**config.mk**
```make
export PLATFORM = asap7
export DESIGN_NAME = booth_mul_arb_flat
export DESIGN_NICKNAME = d
export VERILOG_FILES = /design/src/rtl/booth_arb_pkg.sv /design/src/rtl/booth_mul_arb_if.sv /design/src/rtl/booth_arb_pick.sv /design/src/rtl/booth_mul_arb.sv /design/src/flat_wrapper.sv
export SDC_FILE = /design/constraint.sdc
export NUM_CORES = 1
export LEC_CHECK = 0
export BUFFER_PORTS_ARGS = -buffer_cell BUFx2_ASAP7_75t_R
export CAP_MARGIN = 40
export CORE_ASPECT_RATIO = 0.8
export CORE_MARGIN = 1.2
export CORE_UTILIZATION = 30
export CORNER = BC
export DETAILED_ROUTE_END_ITERATION = 8
export PLACE_DENSITY_LB_ADDON = 0.08
export SYNTH_ARGS = -nofsm -noshare
export SYNTH_HDL_FRONTEND = slang
export SYNTH_SLANG_ARGS = --single-unit
export TNS_END_PERCENT = 100
```
**constraint.sdc**
```tcl
# times in ps, capacitances in fF
create_clock -name clk -period 230 [get_ports clk]
set_clock_uncertainty 20 [all_clocks]
set_input_delay 34.5 -clock clk [delete_from_list [all_inputs] [get_ports clk]]
set_output_delay 34.5 -clock clk [all_outputs]
set_load 2 [all_outputs]
```
**src/rtl/booth_arb_pkg.sv**
```systemverilog
// Shared types and widths for the Booth multiplier arbiter.
// The round-robin option is selected with the BOOTH_ARB_RR_EN macro in booth_mul_arb.
package booth_arb_pkg;

    localparam int OPW        = 8;
    localparam int PRDW       = 16;
    localparam int MUL_CYCLES = 8;

    typedef enum logic [1:0] {
        IDLE   = 2'd0,
        LAUNCH = 2'd1,
        WAIT   = 2'd2,
        RESP   = 2'd3
    } arb_state_e;

endpackage

```
**src/rtl/booth_mul_arb_if.sv**
```systemverilog
// Bundle of the requester, response and multiplier-side signals of booth_mul_arb.
// slave is the arbiter view; master is the surrounding clients plus booth_8x8.
interface booth_mul_arb_if #(
    parameter int NREQ = 4,
    parameter int IDW  = 2
);
    import booth_arb_pkg::*;

    logic [NREQ-1:0]     req_valid;
    logic [NREQ-1:0]     req_ready;
    logic [OPW*NREQ-1:0] req_mc;
    logic [OPW*NREQ-1:0] req_mp;
    logic                resp_valid;
    logic                resp_ready;
    logic [PRDW-1:0]     resp_prd;
    logic [IDW-1:0]      resp_id;
    logic                mul_start;
    logic [OPW-1:0]      mul_mc;
    logic [OPW-1:0]      mul_mp;
    logic                mul_busy;
    logic [PRDW-1:0]     mul_prd;

    modport slave (
        input  req_valid, req_mc, req_mp, resp_ready, mul_busy, mul_prd,
        output req_ready, resp_valid, resp_prd, resp_id, mul_start, mul_mc, mul_mp
    );

    modport master (
        output req_valid, req_mc, req_mp, resp_ready, mul_busy, mul_prd,
        input  req_ready, resp_valid, resp_prd, resp_id, mul_start, mul_mc, mul_mp
    );

endinterface

```
**src/rtl/booth_arb_pick.sv**
```systemverilog
// Combinational winner selection: first valid requester scanning upward from i_ptr, wrapping.
// With i_ptr held at zero this degenerates to lowest-index-wins fixed priority.
module booth_arb_pick #(
    parameter int NREQ = 4,
    parameter int IDW  = 2
) (
    input  logic [NREQ-1:0] i_req_valid,
    input  logic [IDW-1:0]  i_ptr,
    output logic [NREQ-1:0] o_grant,
    output logic [IDW-1:0]  o_idx,
    output logic            o_any
);

    logic [IDW:0] w_sum;
    logic [IDW:0] w_pos;

    // rotating scan; the first hit wins and later hits are ignored
    always_comb begin
        o_grant = '0;
        o_idx   = '0;
        o_any   = 1'b0;
        w_sum   = '0;
        w_pos   = '0;
        for (int k = 0; k < NREQ; k++) begin
            w_sum = {1'b0, i_ptr} + (IDW+1)'(k);
            w_pos = (w_sum >= (IDW+1)'(NREQ)) ? (w_sum - (IDW+1)'(NREQ)) : w_sum;
            if (!o_any && i_req_valid[w_pos[IDW-1:0]]) begin
                o_any                    = 1'b1;
                o_grant[w_pos[IDW-1:0]]  = 1'b1;
                o_idx                    = w_pos[IDW-1:0];
            end else begin
                o_any = o_any;
            end
        end
    end

endmodule

```
**src/rtl/booth_mul_arb.sv**
```systemverilog
// Shares one sequential booth_8x8 among NREQ requesters and returns tagged products.
// Define BOOTH_ARB_RR_EN for round-robin priority; otherwise the lowest index always wins.
module booth_mul_arb
    import booth_arb_pkg::*;
#(
    parameter int NREQ = 4,
    parameter int IDW  = 2
) (
    input  logic            clk,
    input  logic            rst,
    booth_mul_arb_if.slave  bus
);

    localparam logic [1:0] S_IDLE   = IDLE;
    localparam logic [1:0] S_LAUNCH = LAUNCH;
    localparam logic [1:0] S_WAIT   = WAIT;
    localparam logic [1:0] S_RESP   = RESP;

    logic [1:0]      r_state;
    logic            r_mul_start;
    logic [OPW-1:0]  r_mul_mc;
    logic [OPW-1:0]  r_mul_mp;
    logic            r_resp_valid;
    logic [PRDW-1:0] r_resp_prd;
    logic [IDW-1:0]  r_id;

    logic [IDW-1:0]  w_ptr;
    logic [NREQ-1:0] w_grant;
    logic [IDW-1:0]  w_idx;
    logic            w_any;
    logic            w_hs;

    booth_arb_pick #(
        .NREQ (NREQ),
        .IDW  (IDW)
    ) u_pick (
        .i_req_valid (bus.req_valid),
        .i_ptr       (w_ptr),
        .o_grant     (w_grant),
        .o_idx       (w_idx),
        .o_any       (w_any)
    );

    assign w_hs          = (r_state == S_IDLE) && w_any;
    assign bus.req_ready = (r_state == S_IDLE) ? w_grant : '0;

`ifdef BOOTH_ARB_RR_EN
    logic [IDW-1:0] r_ptr;

    // priority pointer moves to the requester just after each winner
    always_ff @(posedge clk or posedge rst) begin
        if (rst) begin
            r_ptr <= '0;
        end else if (w_hs) begin
            r_ptr <= (w_idx == IDW'(NREQ - 1)) ? '0 : (w_idx + 1'b1);
        end else begin
            r_ptr <= r_ptr;
        end
    end

    assign w_ptr = r_ptr;
`else
    assign w_ptr = '0;
`endif

    // sequencer: accept, pulse start, catch the one-cycle product, hold the response
    always_ff @(posedge clk or posedge rst) begin
        if (rst) begin
            r_state      <= S_IDLE;
            r_mul_start  <= 1'b0;
            r_mul_mc     <= '0;
            r_mul_mp     <= '0;
            r_resp_valid <= 1'b0;
            r_resp_prd   <= '0;
            r_id         <= '0;
        end else begin
            case (r_state)
                S_IDLE: begin
                    if (w_any) begin
                        r_mul_mc    <= bus.req_mc[int'(w_idx)*OPW +: OPW];
                        r_mul_mp    <= bus.req_mp[int'(w_idx)*OPW +: OPW];
                        r_id        <= w_idx;
                        r_mul_start <= 1'b1;
                        r_state     <= S_LAUNCH;
                    end else begin
                        r_state     <= S_IDLE;
                    end
                end
                S_LAUNCH: begin
                    r_mul_start <= 1'b0;
                    r_state     <= S_WAIT;
                end
                // booth_8x8 keeps shifting after it finishes, so prd is good only now
                S_WAIT: begin
                    if (!bus.mul_busy) begin
                        r_resp_prd   <= bus.mul_prd;
                        r_resp_valid <= 1'b1;
                        r_state      <= S_RESP;
                    end else begin
                        r_state      <= S_WAIT;
                    end
                end
                S_RESP: begin
                    if (bus.resp_ready) begin
                        r_resp_valid <= 1'b0;
                        r_state      <= S_IDLE;
                    end else begin
                        r_state      <= S_RESP;
                    end
                end
                default: begin
                    r_mul_start  <= 1'b0;
                    r_resp_valid <= 1'b0;
                    r_state      <= S_IDLE;
                end
            endcase
        end
    end

    assign bus.mul_start  = r_mul_start;
    assign bus.mul_mc     = r_mul_mc;
    assign bus.mul_mp     = r_mul_mp;
    assign bus.resp_valid = r_resp_valid;
    assign bus.resp_prd   = r_resp_prd;
    assign bus.resp_id    = r_id;

endmodule

```
**src/flat_wrapper.sv**
```systemverilog
// flat-port wrapper written by rule: the top's interface ports become plain ports
module booth_mul_arb_flat import booth_arb_pkg::*;
#(
    parameter int NREQ = 4,
    parameter int IDW  = 2
)
  (clk, rst, bus_req_valid, bus_req_mc, bus_req_mp, bus_resp_ready, bus_mul_busy, bus_mul_prd, bus_req_ready, bus_resp_valid, bus_resp_prd, bus_resp_id, bus_mul_start, bus_mul_mc, bus_mul_mp);
  booth_mul_arb_if #(.NREQ(NREQ), .IDW(IDW)) bus_i ();
  input  logic clk;
  input  logic rst;
  input wire logic [$bits(bus_i.req_valid)-1:0] bus_req_valid;
  input wire logic [$bits(bus_i.req_mc)-1:0] bus_req_mc;
  input wire logic [$bits(bus_i.req_mp)-1:0] bus_req_mp;
  input wire logic [$bits(bus_i.resp_ready)-1:0] bus_resp_ready;
  input wire logic [$bits(bus_i.mul_busy)-1:0] bus_mul_busy;
  input wire logic [$bits(bus_i.mul_prd)-1:0] bus_mul_prd;
  output wire logic [$bits(bus_i.req_ready)-1:0] bus_req_ready;
  output wire logic [$bits(bus_i.resp_valid)-1:0] bus_resp_valid;
  output wire logic [$bits(bus_i.resp_prd)-1:0] bus_resp_prd;
  output wire logic [$bits(bus_i.resp_id)-1:0] bus_resp_id;
  output wire logic [$bits(bus_i.mul_start)-1:0] bus_mul_start;
  output wire logic [$bits(bus_i.mul_mc)-1:0] bus_mul_mc;
  output wire logic [$bits(bus_i.mul_mp)-1:0] bus_mul_mp;
  assign bus_i.req_valid = bus_req_valid;
  assign bus_i.req_mc = bus_req_mc;
  assign bus_i.req_mp = bus_req_mp;
  assign bus_i.resp_ready = bus_resp_ready;
  assign bus_i.mul_busy = bus_mul_busy;
  assign bus_i.mul_prd = bus_mul_prd;
  assign bus_req_ready = bus_i.req_ready;
  assign bus_resp_valid = bus_i.resp_valid;
  assign bus_resp_prd = bus_i.resp_prd;
  assign bus_resp_id = bus_i.resp_id;
  assign bus_mul_start = bus_i.mul_start;
  assign bus_mul_mc = bus_i.mul_mc;
  assign bus_mul_mp = bus_i.mul_mp;
  booth_mul_arb #(.NREQ(NREQ), .IDW(IDW)) u_core (.clk(clk), .rst(rst), .bus(bus_i));
endmodule
```
==> results of run 1 <==
[what timing repair did]
action                                  in CTS  in global routing
gates cloned                                 1                  1
endpoints found under the setup margin       4                  3
hold endpoints to repair                    29                  0
resized for setup                            4                  4
pin swaps                                    4                  2
hold buffers                                57                  0
setup buffers                               10                  2
[flip-flops by register name (all words and copies together) (netlist names)]
name and cells:
u_core.r_state 2, u_core.bus.mul_start 1, u_core.bus.resp_id 2, u_core.bus.resp_valid 1, u_core.bus.mul_mc 8, u_core.bus.resp_prd 16
u_core.bus.mul_mp 8
[worst min-delay path by stage]
stage          cells past startpoint                               start                                 end
2_1_floorplan                      1                      bus_mul_prd[0]  u_core.bus.resp_prd[0]$_DFFE_PP0P_
3_5_place_dp                       2  u_core.bus.resp_prd[5]$_DFFE_PP0P_  u_core.bus.resp_prd[5]$_DFFE_PP0P_
5_1_grt                            3                                 rst  u_core.bus.resp_prd[6]$_DFFE_PP0P_
3_3_place_gp                       2  u_core.bus.resp_prd[4]$_DFFE_PP0P_  u_core.bus.resp_prd[4]$_DFFE_PP0P_
4_1_cts                            3                                 rst  u_core.bus.resp_prd[6]$_DFFE_PP0P_
6_report                           3                                 rst    u_core.bus.mul_mp[2]$_DFFE_PP0P_
[power by group through the flow]
stage	sequential (mW)	combinational, mW	clock, mW
6_report	0.489	0.891	0.195
3_3_place_gp	0.499	0.774	0
3_5_place_dp	0.500	0.777	0
2_1_floorplan	0.494	0.592	0
4_1_cts	0.490	0.892	0.200
5_1_grt	0.496	0.935	0.206
[critical path, delay by kind of cell, from the launching register on]
family | cells | cell delay (ps)
buffers and inverters | 1 | 14
AND/OR/NAND/NOR | 3 | 62
flip-flops | 1 | 51
[per-stage QoR]
step / total power [mW] / setup slack, ps / cells / hold slack [ps]
after floorplan: 1.09 / 32.7 / 263 / 19.4
after global placement: 1.27 / 19.7 / 450 / 27.5
after detailed placement: 1.28 / 17.0 / 450 / 27.9
after CTS: 1.58 / 0.988 / 526 / 0.366
after global routing: 1.64 / 0.154 / 529 / 0.679
final: 1.58 / 5.18 / 529 / 0.321
[cell families (layout without fill, tap and decap cells)]
kind of cell	after synthesis	after routing	synth area share
flip-flops	38	38	0.428
buffers and inverters	62	258	0.118
other	1	38	0.00130
AND/OR/NAND/NOR	69	71	0.203
AO/OA/AOI/OAI	56	56	0.250
[layer usage]
metal	vias to the layer above	wire length, um
M1	1242	-
M2	1616	371
M3	221	410
M4	81	121
M5	0	86
M6	0	0
M7	-	0
[layout by cell type (no fill, tap or decap), drive strengths merged, types with 9 or more instances in the layout]
cell	netlist	routed
OR3	9	9
AO222	11	11
TIEHI	1	38
BUF	17	213
AND3	15	16
NAND2	19	19
OA21	18	18
DFFASRHQN	38	38
AO211	11	11
AND5	11	11
INV	45	45
[cell type report]
| cell class | count | area [um^2] |
|---|---|---|
| flip-flops and latches | 38 | 14.4 |
| tie cells | 38 | 1.66 |
| fillers | 621 | 56.0 |
| well taps | 68 | 1.98 |
| multi-input cells | 127 | 15.6 |
| repair buffers | 205 | 15.4 |
| inverters | 45 | 2.06 |
| clock buffers | 8 | 1.04 |
==> metrics.csv, run 1 <==
metric;value;unit
crit_path_top_delay_cell;DFFASRHQNx1;
wirelength;990;um
busiest_layer;M2;
ant_nets;0;
numCtsBuffers;5;
num_rows;34;
synth-seq-area-share;0.428;
drt-initial-drc-count;47;
synth_ff_type;DFFASRHQNx1;
clock-sinks;38;
finalInstanceArea;52.1;um^2
arrival;170;ps
yosys.area.top_type;DFFASRHQNx1;
seq_power_share;0.311;
clk_latency;42;ps
setup_viol;0;
clk_transition_reported_paths;17;ps
gp_congestion;0.557;
die_x;14.2;um
final_nets;548;
async_reset_ff_frac;1.00;
synth-warning-count;1;
grt.m3_usage;0.128;
cp-end-kind;output pin;
start_util;0.312;
ys_types;30;
switching_share;0.338;
drtPass1Iterations;4;
die_area;169;um^2
critPathMaxStageDelay;51;ps
grt_pass1_wl;1.50;mm
avgSynthCellArea;0.149;um^2
vdd_drop_max;0.00519;V
cp-startpoint;u_core.r_state[1]$_DFF_PP0_;
ys_ff_latch;38;
grt_usage;0.0711;
critical_path_required;176;ps
p_sw;533;uW
grt_pass1_vias;3123;
portBuffers;127;
grt_use_m2;0.156;
reg2regPathDepth;8;
cts_tree;done;
syn2layout_area_growth;54.6;%
status;finished, final reports clean;
synth_area_leaders;DFFASRHQNx1, AO211x2, AO222x2;
pin_count;128;
cts_root_buf;BUFx4;
synth_most_common_cell;INVx1;
dieHeight;11.9;um
tns;0;ps
hold_path_class;input port to asynchronous set/reset pin;
netlist_instances;226;
crit_type;flop to output pin;
period_share;0.977;
worst-r2r-setup-slack;9;ps
grt_overflow;0;
final_util;0.482;
n_antenna_cell;0;
hpwl;738;um
power_frac_comb;0.566;
wl_per_cell;1.87;um
grt.m4_usage;0.0352;
vias;3160;
crit_chain;AND2x4 > AND3x4 > AND3x1 > BUFx3;
worst_pin_slew;93.5;ps
worst_r2r_startpoint;u_core.r_state[1]$_DFF_PP0_;
r2r_end;u_core.bus.mul_mc[4]$_DFFE_PP0P_;
leakagePower;26.0;nW
fmax;4450;MHz
viasPerCell;5.97;
final.min_clock_period;225;ps
rsz0062_at_grt;false;
maxCapViolations;0;
clockBufferDepth;2;
power.internal;1.04;mW
drv_slew;0;
p_clk_frac;0.124;
worstSetupEndpoint;bus_req_ready[3];
power_density;30200;nW/um^2
cts_max_level;2;
hold_violations;0;
slew-limit-headroom;0.708;
critPathLaunchType;flop;
coreArea;108;um^2
yosysTopAreaCellShare;0.428;
post_dp_cell_area;45.4;um^2
drive_gt1_frac;0.605;
grt_max_degree;39;
drc;0;
synth_commonest_cells;INVx1, DFFASRHQNx1, OA21x2, NAND2x1, AND3x1;
synthesis.area;33.7;um^2
path_max_fanout;4;
Note: power is estimated with default switching activity, not from simulation.
==> run 2, diff against run 1 <==
ABC_AREA = 1   (was default)
CORE_ASPECT_RATIO = 1.25   (was 0.8)
clock period = 206 ps   (was 230 ps; I/O delays follow)
==> run 2 against run 1 <==
  * Final area rose by 19%
  * Power rose by 4.7%
  * Register-to-register slack barely moved
  * Area after synthesis rose by 18%
  * Combinational power rose by 5.4%
  * Global-route usage fell by 0.28 points
  * First-iteration DRC count did not move
  * Core utilization fell by 0.45 points
  * Non-clock buffer count rose by 38
==> metrics.csv, run 2 <==
metric;value;unit;change
wl_per_cell;1.48;um;-21%
hold_violations;0;;unchanged
synth_ff_type;DFFASRHQNx1;;
crit_path_top_delay_cell;DFFASRHQNx1;;
vdd_drop_max;0.00793;V;+53%
drc;0;;unchanged
grt_max_degree;39;;unchanged
yosysTopAreaCellShare;0.362;;-0.0657
pre_cts_slack;5.82;ps;-11.2 ps
pin_count;128;;unchanged
critical_path_required;215;ps;+40 ps
multi_input_area;19.3;um^2;+24%
final_cell_mix;BUFx2, INVx1, NOR2x1;;
cts_tree;done;;
critPathMaxStageDelay;47;ps;-4 ps
wl_m2;405;um;+9.2%
wl_m3;505;um;+23%
whs;1.43;ps;+1.10 ps
grt_usage;0.0683;;-0.00279
coreArea;130;um^2;+20%
ys_types;20;;-33%
synth_commonest_cells;INVx1, NOR2x1, DFFASRHQNx1, OAI21x1, NAND2x1;;
portBuffers;127;;unchanged
gp_congestion;0.524;;-6.0%
r2r_end;u_core.bus.mul_mp[2]$_DFFE_PP0P_;;
ys_ff_latch;38;;unchanged
num_rows;47;;+38%
die_x;12.7;um;-11%
grt_pass1_wl;1.71;mm;+14%
switching_share;0.396;;+0.0573
fill_cells;817;;+32%
leakagePower;31.8;nW;+23%
n_antenna_cell;0;;unchanged
numCtsBuffers;5;;unchanged
drtPass1Iterations;3;;-1
seq_area;14.4;um^2;unchanged
worst_pin_slew;106;ps;+12.1 ps
hpwl;803;um;+8.8%
arrival;208;ps;+38 ps
final_cells;719;;+36%
p_clk_frac;0.104;;-0.020
power_frac_comb;0.569;;+0.003
clk_latency;43;ps;about the same
avgSynthCellArea;0.113;um^2;-24%
wl_m4;88;um;-27%
synth_most_common_cell;INVx1;;
largest_reg_flops;16;;unchanged
syn2layout_area_growth;56.1;%;
start_util;0.306;;-0.00596
synth-seq-area-share;0.362;;-0.0657
post_dp_cell_area;53.6;um^2;+18%
vias;3623;;+15%
cts_root_buf;BUFx4;;
final.min_clock_period;199;ps;
synthesis.area;39.8;um^2;+18%
final_nets;712;;+30%
die_area;194;um^2;+15%
grt_overflow;0;;unchanged
clockBufferDepth;2;;unchanged
period_share;0.965;;
worst_r2r_startpoint;u_core.r_state[0]$_DFF_PP0_;;
yosys.area.top_type;DFFASRHQNx1;;
netlist_instances;352;;+56%
drive_gt1_frac;0.418;;-0.188
path_max_fanout;9;;+5
maxCapViolations;0;;unchanged
hold_path_class;input port to asynchronous set/reset pin;;
finalPower;1.65;mW;+4.7%
final_common_cell;BUFx2;;
finalInstanceArea;62.2;um^2;+19%
crit_chain;AND2x4 > OAI21x1 > NOR2x1 > BUFx6f > OAI21x1 > BUFx2 > NAND3x1 > BUFx2;;
critPathLaunchType;flop;;
ant_nets;0;;unchanged
dieHeight;15.3;um;+29%
final_util;0.477;;-0.00454
place_inst;607;;+35%
critPathTopFamily;buffers and inverters;;
synth_area_leaders;DFFASRHQNx1, NOR2x1, INVx1;;
clock-sinks;38;;unchanged
p_sw;652;uW;+22%
rsz0062_at_grt;false;;
power_density;26500;nW/um^2;-12%
crit_type;flop to flop;;
async_reset_ff_frac;1.00;;unchanged
layout_setup_ws;7.22;ps;+2.03 ps
drv_slew;0;;unchanged
status;finished, final reports clean;;
reg2regPathDepth;8;;unchanged
power.internal;997;uW;-4.3%
critPathBufInv;3;;+2
slew-limit-headroom;0.670;;-0.0378
drt-initial-drc-count;47;;unchanged
seq_power_share;0.327;;+0.016
fmax;5030;MHz;
clk_transition_reported_paths;19;ps;+2 ps
cp-end-kind;flop;;
viasPerCell;5.04;;-16%
setup_viol;0;;unchanged
tns;0;ps;unchanged
grt_pass1_vias;3835;;+23%
synth-warning-count;1;;unchanged
worst-r2r-setup-slack;7;ps;about the same
cts_max_level;2;;unchanged
wirelength;1.06;mm;+7.5%
==> run 2: cell count changes after synthesis, sizes merged, moves of 17 or more <==
| cell | previous run | this run |
|---|---|---|
| INV | 45 | 110 |
| NOR2 | 3 | 64 |
| OAI21 | 0 | 25 |
| AOI21 | 2 | 22 |
| OA21 | 18 | 0 |
| AO21 | 3 | 20 |
==> run 2: timing repair <==
item                                   in CTS  in global routing
endpoints found under the hold margin      66                  4
setup buffers                               2                  5
gates resized for setup                     0                  2
setup endpoints to repair                   3                 10
hold buffers                               93                  4
pin swaps                                   0                  1
==> run 2: cell type report <==
class / count / area share
multi-input cells: 188 / 0.311
repair buffers: 243 / 0.296
flip-flops and latches: 38 / 0.232
inverters: 110 / 0.0783
well taps: 94 / 0.0441
tie cells: 38 / 0.0267
clock buffers: 5 / 0.00821
clock inverters: 3 / 0.00399
==> run 2: cells by family (layout without fill, tap and decap cells) <==
kind of cell           after synthesis  count (layout)  share of synthesized area
other                                1              38                    0.00110
AND/OR/NAND/NOR                    119             119                      0.294
AO/OA/AOI/OAI                       69              69                      0.190
flip-flops                          38              38                      0.362
buffers and inverters              125             361                      0.153
==> run 2: power groups by stage <==
stage / combinational, mW / clock (mW) / sequential [mW]
finish: 0.939 / 0.172 / 0.539
global route: 0.993 / 0.186 / 0.547
CTS: 0.924 / 0.177 / 0.539
detailed placement: 0.839 / 0 / 0.550
global placement: 0.834 / 0 / 0.550
floorplan: 0.594 / 0 / 0.542
==> run 2: layer usage <==
metal  vias to the layer above  GRT usage  part of all wire
M4                          75     0.0256             0.083
M5                           0     0.0264             0.060
M1                        1529          -                 -
M7                           -          0                 0
M2                        1832      0.141              0.38
M6                           0          0                 0
M3                         187      0.140              0.47
==> run 2: tightest hold or removal path: stages <==
cell	delay (ps)
BUFx2	10
BUFx2	12
INVx1	5
BUFx3	32
==> run 2: worst max path at each step <==
stage                                      from                                to  slack [ps]  depth (start not counted)
finish              u_core.r_state[0]$_DFF_PP0_  u_core.bus.mul_mp[2]$_DFFE_PP0P_           7                          8
floorplan           u_core.r_state[1]$_DFF_PP0_  u_core.bus.mul_mc[3]$_DFFE_PP0P_           8                          6
detailed placement             bus_req_valid[0]  u_core.bus.mul_mp[0]$_DFFE_PP0P_           6                          8
global route        u_core.r_state[0]$_DFF_PP0_  u_core.bus.mul_mc[5]$_DFFE_PP0P_           2                          8
global placement               bus_req_valid[0]  u_core.bus.mul_mp[0]$_DFFE_PP0P_           8                          8
CTS                 u_core.r_state[0]$_DFF_PP0_                  bus_req_ready[3]         0.1                          4
